`src/rtl/debug_pkg.sv`:
```
// Shared state encoding, command mode codes and command-length helper for debug_scanner.
package debug_pkg;

    typedef enum logic [2:0] {
        ST_IDLE  = 3'd0,
        ST_CMD   = 3'd1,
        ST_LIVE  = 3'd2,
        ST_SHIFT = 3'd3,
        ST_GAP   = 3'd4
    } state_e;

    typedef enum logic [1:0] {
        MODE_LIVE     = 2'b00,
        MODE_SNAPSHOT = 2'b01,
        MODE_SCAN     = 2'b10,
        MODE_RSVD     = 2'b11
    } mode_e;

    localparam int unsigned MODE_W = 32'd2;

    // A command is the mode field followed by the channel address, MSB first.
    function automatic int unsigned cmd_len(input int unsigned addr_w);
        return MODE_W + addr_w;
    endfunction

    // Even-parity bit for a channel word zero-extended to 32 bits.
    function automatic logic even_parity(input logic [31:0] word);
        return ^word;
    endfunction

endpackage

```
`src/rtl/debug_chsel.sv`:
```
// Channel selector: slices the addressed channel out of the probe bus;
// addresses with no matching channel yield an all-zero word.
module debug_chsel
    import debug_pkg::*;
#(
    parameter int NUM_CH = 16,
    parameter int CH_W   = 16,
    parameter int ADDR_W = 4
) (
    input  logic [NUM_CH*CH_W-1:0] probe_i,
    input  logic [ADDR_W-1:0]      addr_i,
    output logic [CH_W-1:0]        word_o
);

    // AND-OR mux: out-of-range addresses match no channel and fall through to zero.
    always_comb begin
        word_o = '0;
        for (int n = 0; n < NUM_CH; n++) begin
            word_o = word_o | ({CH_W{addr_i == ADDR_W'(n)}} & probe_i[n*CH_W +: CH_W]);
        end
    end

endmodule

```
`src/rtl/debug_scanner.sv`:
```
// Serial debug scanner: command decoder, live/snapshot/scan FSM and output shifter.
// Optional DEBUG_PARITY_EN appends an even-parity bit to every snapshot/scan frame.
module debug_scanner
    import debug_pkg::*;
#(
    parameter int NUM_CH = 16,
    parameter int CH_W   = 16,
    parameter int ADDR_W = 4
) (
    input  logic                   debug_clk,
    input  logic                   reset,
    input  logic [NUM_CH*CH_W-1:0] probe,
    input  logic                   debug_in,
    output logic                   debug_out,
    output logic                   debug_sync
);

    localparam int CMD_LEN = int'(cmd_len(ADDR_W));
`ifdef DEBUG_PARITY_EN
    localparam int FRAME_LEN = CH_W + 1;
`else
    localparam int FRAME_LEN = CH_W;
`endif
    localparam int CNT_MAX = (CMD_LEN > FRAME_LEN) ? CMD_LEN : FRAME_LEN;
    localparam int CNT_W   = $clog2(CNT_MAX + 1);

    state_e              state_q, state_d;
    mode_e               mode_q, mode_d;
    logic [ADDR_W-1:0]   addr_q, addr_d;
    logic [CNT_W-1:0]    cnt_q, cnt_d;
    logic [CH_W-1:0]     shreg_q, shreg_d;
    logic                out_q, out_d;
    logic                sync_q, sync_d;
`ifdef DEBUG_PARITY_EN
    logic                par_q, par_d;
`endif

    logic [CMD_LEN-1:0]  cmd_shift_s;
    logic [ADDR_W-1:0]   next_addr_s;
    logic [ADDR_W-1:0]   sel_addr_s;
    logic [CH_W-1:0]     ch_word_s;
    logic                capture_s;

    // Mode and address form one shift register while a command is clocked in.
    assign cmd_shift_s = {mode_q[0], addr_q, debug_in};
    assign next_addr_s = (addr_q >= ADDR_W'(NUM_CH - 1)) ? '0 : addr_q + ADDR_W'(1);

    // Address seen by the selector on this edge: freshly shifted command or next scan channel.
    always_comb begin
        sel_addr_s = addr_q;
        case (state_q)
            ST_CMD:  sel_addr_s = cmd_shift_s[ADDR_W-1:0];
            ST_GAP:  sel_addr_s = next_addr_s;
            default: sel_addr_s = addr_q;
        endcase
    end

    debug_chsel #(
        .NUM_CH (NUM_CH),
        .CH_W   (CH_W),
        .ADDR_W (ADDR_W)
    ) u_chsel (
        .probe_i (probe),
        .addr_i  (sel_addr_s),
        .word_o  (ch_word_s)
    );

    // Next-state and output decode.
    always_comb begin
        state_d   = state_q;
        mode_d    = mode_q;
        addr_d    = addr_q;
        cnt_d     = cnt_q;
        shreg_d   = shreg_q;
        out_d     = 1'b0;
        sync_d    = 1'b0;
        capture_s = 1'b0;
`ifdef DEBUG_PARITY_EN
        par_d     = par_q;
`endif
        case (state_q)
            ST_IDLE: begin
                if (debug_in) begin
                    state_d = ST_CMD;
                    cnt_d   = '0;
                end else begin
                    state_d = ST_IDLE;
                end
            end
            ST_CMD: begin
                mode_d = mode_e'(cmd_shift_s[CMD_LEN-1 -: MODE_W]);
                addr_d = cmd_shift_s[ADDR_W-1:0];
                if (cnt_q == CNT_W'(CMD_LEN - 1)) begin
                    case (mode_d)
                        MODE_LIVE: begin
                            state_d = ST_LIVE;
                            out_d   = ch_word_s[0];
                        end
                        MODE_SNAPSHOT, MODE_SCAN: capture_s = 1'b1;
                        default:                  state_d   = ST_IDLE;
                    endcase
                end else begin
                    cnt_d = cnt_q + CNT_W'(1);
                end
            end
            ST_LIVE: begin
                out_d = ch_word_s[0];
                if (debug_in) begin
                    state_d = ST_CMD;
                    cnt_d   = '0;
                end else begin
                    state_d = ST_LIVE;
                end
            end
            ST_SHIFT: begin
                if (cnt_q < CNT_W'(CH_W)) begin
                    out_d   = shreg_q[CH_W-1];
                    shreg_d = shreg_q << 1'b1;
                    cnt_d   = cnt_q + CNT_W'(1);
`ifdef DEBUG_PARITY_EN
                end else if (cnt_q == CNT_W'(CH_W)) begin
                    out_d = par_q;
                    cnt_d = cnt_q + CNT_W'(1);
`endif
                end else begin
                    state_d = (mode_q == MODE_SCAN) ? ST_GAP : ST_IDLE;
                end
            end
            ST_GAP: begin
                if (debug_in) begin
                    state_d = ST_CMD;
                    cnt_d   = '0;
                end else begin
                    addr_d    = next_addr_s;
                    capture_s = 1'b1;
                end
            end
            default: state_d = ST_IDLE;
        endcase

        // Capture drives the channel MSB on this same edge; the rest trails in SHIFT.
        if (capture_s) begin
            state_d = ST_SHIFT;
            cnt_d   = CNT_W'(1);
            shreg_d = ch_word_s << 1'b1;
            out_d   = ch_word_s[CH_W-1];
            sync_d  = 1'b1;
`ifdef DEBUG_PARITY_EN
            par_d   = even_parity(32'(ch_word_s));
`endif
        end else begin
            sync_d = 1'b0;
        end
    end

    // State and datapath registers; reset clears everything immediately.
    always_ff @(posedge debug_clk or posedge reset) begin
        if (reset) begin
            state_q <= ST_IDLE;
            mode_q  <= MODE_LIVE;
            addr_q  <= '0;
            cnt_q   <= '0;
            shreg_q <= '0;
            out_q   <= 1'b0;
            sync_q  <= 1'b0;
`ifdef DEBUG_PARITY_EN
            par_q   <= 1'b0;
`endif
        end else begin
            state_q <= state_d;
            mode_q  <= mode_d;
            addr_q  <= addr_d;
            cnt_q   <= cnt_d;
            shreg_q <= shreg_d;
            out_q   <= out_d;
            sync_q  <= sync_d;
`ifdef DEBUG_PARITY_EN
            par_q   <= par_d;
`endif
        end
    end

    assign debug_out  = out_q;
    assign debug_sync = sync_q;

endmodule

```
`config.mk`:
```
export PLATFORM = ihp-sg13g2
export DESIGN_NAME = debug_scanner
export DESIGN_NICKNAME = d
export VERILOG_FILES = /design/src/rtl/debug_pkg.sv /design/src/rtl/debug_chsel.sv /design/src/rtl/debug_scanner.sv
export SDC_FILE = /design/constraint.sdc
export NUM_CORES = 1
export LEC_CHECK = 0
export ABC_AREA = 0
export ABC_CLOCK_PERIOD_IN_PS = 2200
export BUFFER_PORTS_ARGS = -buffer_cell sg13g2_buf_2
export CAP_MARGIN = 20
export CORE_MARGIN = 20
export CORE_UTILIZATION = 41
export CTS_CLUSTER_SIZE = 4
export DETAILED_ROUTE_END_ITERATION = 12
export PLACE_DENSITY = 0.71
export SKIP_CTS_REPAIR_TIMING = 1
export SYNTH_ARGS = -nofsm -noshare
export SYNTH_HDL_FRONTEND = slang
export SYNTH_HIERARCHICAL = 1
export SYNTH_SLANG_ARGS = --single-unit
export TNS_END_PERCENT = 5
```
`constraint.sdc`:
```
create_clock -name debug_clk -period 2.2 [get_ports debug_clk]
set_clock_uncertainty 0.05 [all_clocks]
set_input_delay 0.22 -clock debug_clk [delete_from_list [all_inputs] [get_ports debug_clk]]
set_output_delay 0.22 -clock debug_clk [all_outputs]
set_load 0.01 [all_outputs]
```
==> results.tsv, run 1 <==
metric	value	unit
cts_buffers	9	
die_y	179	um
critPathLaunchType	flop	
start_util	0.430	
metal3_length	14400	um
hp-start	mode_q[1]	
clk_path_buf_depth	2	
coreArea	0.0183	mm^2
startpoint	state_q[0]	
clockRootBuffer	buf_4	
synthesis.nets	816	
drtAntennaViolNets	0	
ys_ff_latch	31	
die_w	179	um
power.total	6.32	mW
num_rows	35	
wl_metal2	14200	um
clock_sink_count	31	
synth.avg_cell_area	14.1	um^2
end_kind	flop	
hpwlAfterDp	27200	um
postLayoutCoreUtil	0.564	
cellLeakagePower	557	nW
drv_fanout	0	
period_minus_slack	2.14	ns
timing.fmax	467	MHz
drive_gt1_frac	0.371	
wl_metal4	2630	um
slew_headroom	0.867	
grt_pass1_wl	44700	um
status	finished, final reports clean	
worstSkewPairLatency	0.22	ns
finalCritPeriodShare	0.973	
worstPathArrival	2.19	ns
gp_congestion	0.694	
yosys_most_used_dff	dfrbpq_1	
grt_start_max_net_pins	9	
grt-ovfl-total	0	
slew_viol_final	0	
htree_levels	3	
routed.top_layer	Metal5	
rsz0062_at_grt	yes	
antenna_cells	0	
wire_per_inst	35.5	um
yosysUniqueCellTypes	38	
track_usage	0.129	
yosys_warnings	4	
num_vias	5905	
wl	31300	um
ios	261	
path_clk_slew	0.04	ns
drc	0	
firstDrtPassIters	5	
cp_max_fo	8	
max-vdd-ir-drop	0.0127	V
tap_cells	0	
drt_iter0_drc	377	
fin_nets	1143	
final-setup-viol-count	0	
cp.required	2.25	ns
antenna_found_initial	0	
criticalPathCategory	flop to flop	
yosysSeqAreaShare	0.193	
die_area	0.0319	mm^2
area_growth	31.1	%
grt_pass1_vias	5970	
holdCritPathClass	flop to flop	
r2r_start	state_q[0]	
layout_common_cells	buf_2, buf_1, a22oi_1, mux2_1, o21ai_1	
syn_area	0.00787	mm^2
numPortBuffers	260	
mostFrequentLayoutCell	buf_2	
max_cap_violations	0	
hold_viol_final	0	
cts_tree	done	
vias_per_cell	6.69	
power.density	612	mW/mm^2
worst_slew_pin_slew	0.333	ns
synthCells	557	
-- final cells by class --
type,count,area (um^2)
Fill cell,1090,7970
Multi-Input combinational cell,458,5270
Timing Repair Buffer,366,3270
Sequential cell,31,1520
Clock buffer,9,131
Inverter,18,120
Clock inverter,1,5.44
-- cell usage after synthesis, types with 17 or more instances --
cell,n,area [um^2]
nand3_1,33,299
a21oi_1,34,308
dfrbpq_1,31,1520
nor2b_1,27,245
a22oi_1,70,759
and2_1,27,245
o21ai_1,36,327
nor2_1,27,196
nand2b_1,25,227
mux2_1,63,1140
nand2_1,17,123
a221oi_1,27,392
-- state kept, by name, indices dropped and copies added (netlist names) --
signal      cells
debug_sync      1
cnt_q           5
mode_q          2
shreg_q        15
addr_q          4
state_q         3
debug_out       1
-- routing by layer --
metal / GRT usage / vias up
Metal3: 0.216 / 379
Metal2: 0.303 / 2751
Metal1: - / 2773
Metal5: 0 / -
Metal4: 0.00830 / 2
-- cells by family after synthesis --
family | share of synthesized area
simple gates | 0.242
flops | 0.193
compound gates | 0.248
xor+xnor | 0.00184
mux | 0.174
buf+inv | 0.141
-- critical path, stage by stage (launching register included) --
cell,delay [ns]
dfrbpq_2,0.22
nor2_2,0.09
and2_2,0.16
buf_2,0.11
nand4_1,0.13
o21ai_1,0.09
nor2_2,0.11
buf_1,0.09
buf_2,0.12
nor2_2,0.14
and2_1,0.18
a221oi_1,0.11
a22oi_1,0.18
or2_1,0.14
mux2_1,0.11
-- per-stage QoR --
stage | setup TNS [ns] | hold WS [ns] | instance area, um^2 | worst slack, ns | instances
floorplan | 0 | 0.205 | 7870 | 0.232 | 557
CTS | -0.115 | 0.250 | 10200 | -0.0712 | 872
global route | -0.276 | 0.257 | 10300 | -0.0568 | 883
global placement | 0 | 0.239 | 10100 | 0.0551 | 862
detailed placement | -0.0751 | 0.234 | 10100 | -0.0655 | 862
finish | 0 | 0.241 | 10300 | 0.0604 | 883
-- final timing paths --
path | to | slack, ns | cells after the start
setup reg to reg | shreg_q[10] | 0.06 | 14
max in group asynchronous | addr_q[2] | 1.31 | 4
hold / removal | state_q[2] | 0.24 | 2
setup / recovery | shreg_q[10] | 0.06 | 14
hold reg to reg | state_q[2] | 0.24 | 2
min in group asynchronous | shreg_q[7] | 0.25 | 2
-- report_power, final --
group	switching, mW	internal, mW
Clock	0.128	0.150
Sequential	0.128	1.11
Combinational	2.62	2.18
Total	2.88	3.44
(Power assumes the default switching activity.)
==> run 2, diff against run 1 <==
Settings changed: SETUP_SLACK_MARGIN set to 0.5.
==> run 2 against run 1 <==
  * First-iteration DRC count grew 45%
  * Worst setup slack gained 0.064 ns
  * Design area rose by 3.8%
  * Count of clock-buffer cells in the layout rose by 6
  * Sequential power is essentially flat
  * Die area unchanged
  * Hold slack better by 0.021 ns
  * Total power is 5.0% higher
==> results.tsv, run 2 (synthesized netlist as in run 1, its figures left out) <==
metric	value	unit
crit_buf_inv	3	
fillCellCount	1037	
worstSkewPairLatency	0.22	ns
power.density	619	mW/mm^2
slowest_delay	0.29	ns
drc	0	
status	finished, final reports clean	
path_clk_slew	0.04	ns
start_util	0.430	
r2r_start	state_q[0]	
end_kind	flop	
drive_gt1_frac	0.393	
critPathTopFamily	simple AND/OR/NAND/NOR gates	
grt-ovfl-total	0	
wl	31500	um
clock_sink_count	31	
fin_nets	1166	
htree_levels	3	
coreArea	0.0183	mm^2
stdcell_count	912	
tns	0	ns
max-vdd-ir-drop	0.00854	V
firstDrtPassIters	5	
layout_common_cells	buf_2, buf_1, a22oi_1, mux2_1, o21ai_1	
clk_path_buf_depth	2	
die_w	179	um
num_rows	35	
hp-start	cnt_q[2]	
rsz0062_at_grt	yes	
grt_pass1_vias	5883	
track_usage	0.126	
placed_area	0.00999	mm^2
finalCritPeriodShare	0.944	
criticalPathCategory	flop to flop	
gp_congestion	0.676	
area_growth	36.2	%
hpwlAfterDp	26800	um
antenna_cells	0	
cp_max_fo	7	
critPathLaunchType	flop	
grt_pass1_wl	43700	um
timing.fmax	482	MHz
tap_cells	0	
clockRootBuffer	buf_4	
die_area	0.0319	mm^2
mostFrequentLayoutCell	buf_2	
cts_buffers	9	
holdCritPathClass	flop to flop	
dp.cells	854	
die_y	179	um
numPortBuffers	260	
num_vias	6047	
reg.largest.list	shreg_q x15, cnt_q x5, addr_q x4	
largest_register_ffs	15	
max_cap_violations	0	
grt_start_max_net_pins	9	
startpoint	state_q[0]	
vias_per_cell	6.63	
power.total	6.63	mW
slew_headroom	0.882	
cp.required	2.25	ns
slew_viol_final	0	
regMostFlops	shreg_q	
cts_tree	done	
crit_chain	nor2_2, and2_2, buf_2, nand4_1, o21ai_1, nor2_2, buf_8, buf_16, nor2b_2, and2_1, a21o_1, a221oi_1, nand4_1, mux2_1	
period_minus_slack	2.08	ns
wire_per_inst	34.5	um
cellLeakagePower	549	nW
hold_viol_final	0	
slowest_stage	nand4_1	
ios	261	
worstPathArrival	2.13	ns
drt_iter0_drc	548	
setup_slack	0.124	ns
worst_slew_pin_slew	0.296	ns
place_ws	-0.0421	ns
drv_fanout	0	
final-setup-viol-count	0	
drtAntennaViolNets	0	
stdcell_area	0.0107	mm^2
antenna_found_initial	0	
[run 2: cell types whose count changed in the layout (fill, tap and decap cells not counted), sizes merged]
cell and delta:
buf +29
[run 2: path summary, 6_finish.rpt]
kind                                    to  slack [ns]  cells past startpoint
worst min register to register    cnt_q[2]        0.26                      1
worst min-delay path              cnt_q[2]        0.26                      1
min in group asynchronous       shreg_q[2]        0.27                      2
worst max-delay path            shreg_q[9]        0.12                     14
worst max register to register  shreg_q[9]        0.12                     14
max in group asynchronous        debug_out        1.28                      4
[run 2: power by group]
| group | internal [mW] | switching (mW) |
|---|---|---|
| clock network | 0.181 | 0.147 |
| logic | 2.43 | 2.65 |
| registers | 1.11 | 0.121 |
[run 2: final cells by class]
class                      instances  area [um^2]  share of cell area
multi-input combinational        458         5320               0.496
timing repair buffer             389         3580               0.334
sequential                        31         1530               0.142
clock buffer                      15          174              0.0162
inverter                          18          120              0.0112
clock inverter                     1         5.44            0.000508
[run 2: routing by layer]
layer	part of all wire	global-route usage	wire (um)	up-vias
Metal1	-	-	-	2827
Metal2	0.46	0.301	14600	2824
Metal3	0.46	0.208	14400	385
Metal4	0.078	0.00601	2460	11
Metal5	0.0018	0	56	-
[run 2: stage by stage]
step / util / hold WS [ns]
after floorplan: - / 0.205
after global placement: 0.546 / 0.239
after detailed placement: 0.546 / 0.236
after CTS: 0.556 / 0.262
after global routing: 0.586 / 0.269
final: 0.586 / 0.262
==> run 3, diff against run 2 <==
Settings changed: REMOVE_ABC_BUFFERS set to 1, SLEW_MARGIN set to 30.
==> run 3 against run 2 <==
  * Non-clock buffer count fell by 10
  * Hold slack got worse by 0.011 ns
  * Register-to-register slack improved by 0.05 ns
  * Die area did not move
  * Flip-flop and latch count did not move
  * Sequential share of layout area rose by 0.10 points
  * Fmax rose by 2.4%
  * Sequential power barely moved
  * Total power fell by 2.3%
  * Wire length fell by 2.7%
  * Worst setup slack improved by 0.049 ns
  * Count of clock-buffer cells in the layout fell by 6
==> results.tsv, run 3 (synthesized netlist as in run 1, its figures left out) <==
metric	value	unit
status	finished, final reports clean	
drive_gt1_frac	0.394	
stdcell_area	0.0106	mm^2
slowest_stage	nand4_1	
drtAntennaViolNets	0	
track_usage	0.125	
final-setup-viol-count	0	
end_kind	flop	
max_cap_violations	0	
clock_sink_count	31	
worstSkewPairLatency	0.23	ns
clockRootBuffer	buf_4	
p_switching	2.82	mW
cp.required	2.26	ns
critPathTopFamily	simple AND/OR/NAND/NOR gates	
multi_input_area	0.00531	mm^2
grt_pass1_wl	43200	um
hpwlAfterDp	25900	um
finalCritPeriodShare	0.921	
mostFrequentLayoutCell	buf_2	
num_vias	5926	
combPwrFrac	0.767	
ios	261	
grt-ovfl-total	0	
swShare	0.435	
cts_buffers	9	
cp_max_fo	7	
cts_tree	done	
antenna_cells	0	
die_y	179	um
power_frac_seq	0.189	
regArea	0.00152	mm^2
drc	0	
grt_pass1_vias	5786	
worstPathArrival	2.09	ns
slew_viol_final	0	
power.density	610	mW/mm^2
start_util	0.430	
clk_path_buf_depth	2	
slowest_delay	0.23	ns
vias_per_cell	6.61	
clockPowerShare	0.044	
timing.fmax	493	MHz
area_growth	34.9	%
grt_start_max_net_pins	9	
stdcell_count	896	
dp.cells	846	
placed_area	0.00994	mm^2
power.total	6.48	mW
internal_power	3.66	mW
worst_slew_pin_slew	0.276	ns
die_w	179	um
worst_hold_slack	0.251	ns
tap_cells	0	
max-vdd-ir-drop	0.00886	V
crit_chain	and2_2, and2_1, nand4_1, o21ai_1, nor2_2, buf_8, buf_16, nor2b_2, and2_1, a21o_1, a221oi_1, nand4_1, mux2_1	
coreArea	0.0183	mm^2
reg.largest.list	shreg_q x15, cnt_q x5, addr_q x4	
htree_levels	3	
drt_iter0_drc	513	
regMostFlops	shreg_q	
postLayoutCoreUtil	0.581	
path_clk_slew	0.04	ns
num_rows	35	
gp_congestion	0.680	
criticalPathCategory	flop to flop	
wl	30600	um
firstDrtPassIters	6	
hold_viol_final	0	
drv_fanout	0	
layout_common_cells	buf_2, buf_1, a22oi_1, mux2_1, o21ai_1	
largest_register_ffs	15	
critPathLaunchType	flop	
fillCellCount	1031	
wire_per_inst	34.2	um
crit_buf_inv	2	
rsz0062_at_grt	yes	
numPortBuffers	260	
antenna_found_initial	0	
fin_nets	1156	
die_area	0.0319	mm^2
slew_headroom	0.890	
period_minus_slack	2.03	ns
cellLeakagePower	553	nW
holdCritPathClass	flop to flop	
reg2reg_slack	0.17	ns
## run 3: path summary, 6_finish.rpt
path / start / endpoint / cells after the start
worst min register to register: mode_q[1] / state_q[2] / 2
min in group asynchronous: reset / cnt_q[3] / 2
worst max register to register: addr_q[0] / shreg_q[9] / 13
worst min-delay path: mode_q[1] / state_q[2] / 2
max in group asynchronous: reset / shreg_q[12] / 4
worst max-delay path: addr_q[0] / shreg_q[9] / 13
## run 3: cell type report
type,count,area share
clock inverters,1,0.000513
clock buffers,9,0.0123
flip-flops and latches,31,0.143
inverters,18,0.0113
repair buffers,379,0.333
multi-input cells,458,0.500
## run 3: power groups by stage
stage,registers (mW),clock network (mW),logic [mW]
finish,1.23,0.285,4.97
global route,1.25,0.314,5.32
CTS,1.22,0.286,4.40
detailed placement,1.23,0,4.39
global placement,1.22,0,4.33
floorplan,1.21,0,3.09
## run 3: routing by layer
metal	track usage	vias up	routed length, um
Metal2	0.307	2768	14600
Metal3	0.199	361	13600
Metal1	-	2793	-
Metal4	0.00659	4	2380
Metal5	0	-	23
## run 3: worst reg2reg max path, stage by stage, from the launching register on
cell	delay (ns)
dfrbpq_1	0.22
and2_2	0.15
and2_1	0.11
nand4_1	0.17
o21ai_1	0.11
nor2_2	0.12
buf_8	0.11
buf_16	0.08
nor2b_2	0.09
and2_1	0.08
a21o_1	0.10
a221oi_1	0.15
nand4_1	0.23
mux2_1	0.16
## run 3: metrics by stage
stage,TNS (ns),setup WS (ns)
floorplan,-15.27,-1.13
global placement,0,0.105
detailed placement,0,0.00698
CTS,-0.00798,-0.00798
global route,0,0.0730
finish,0,0.173
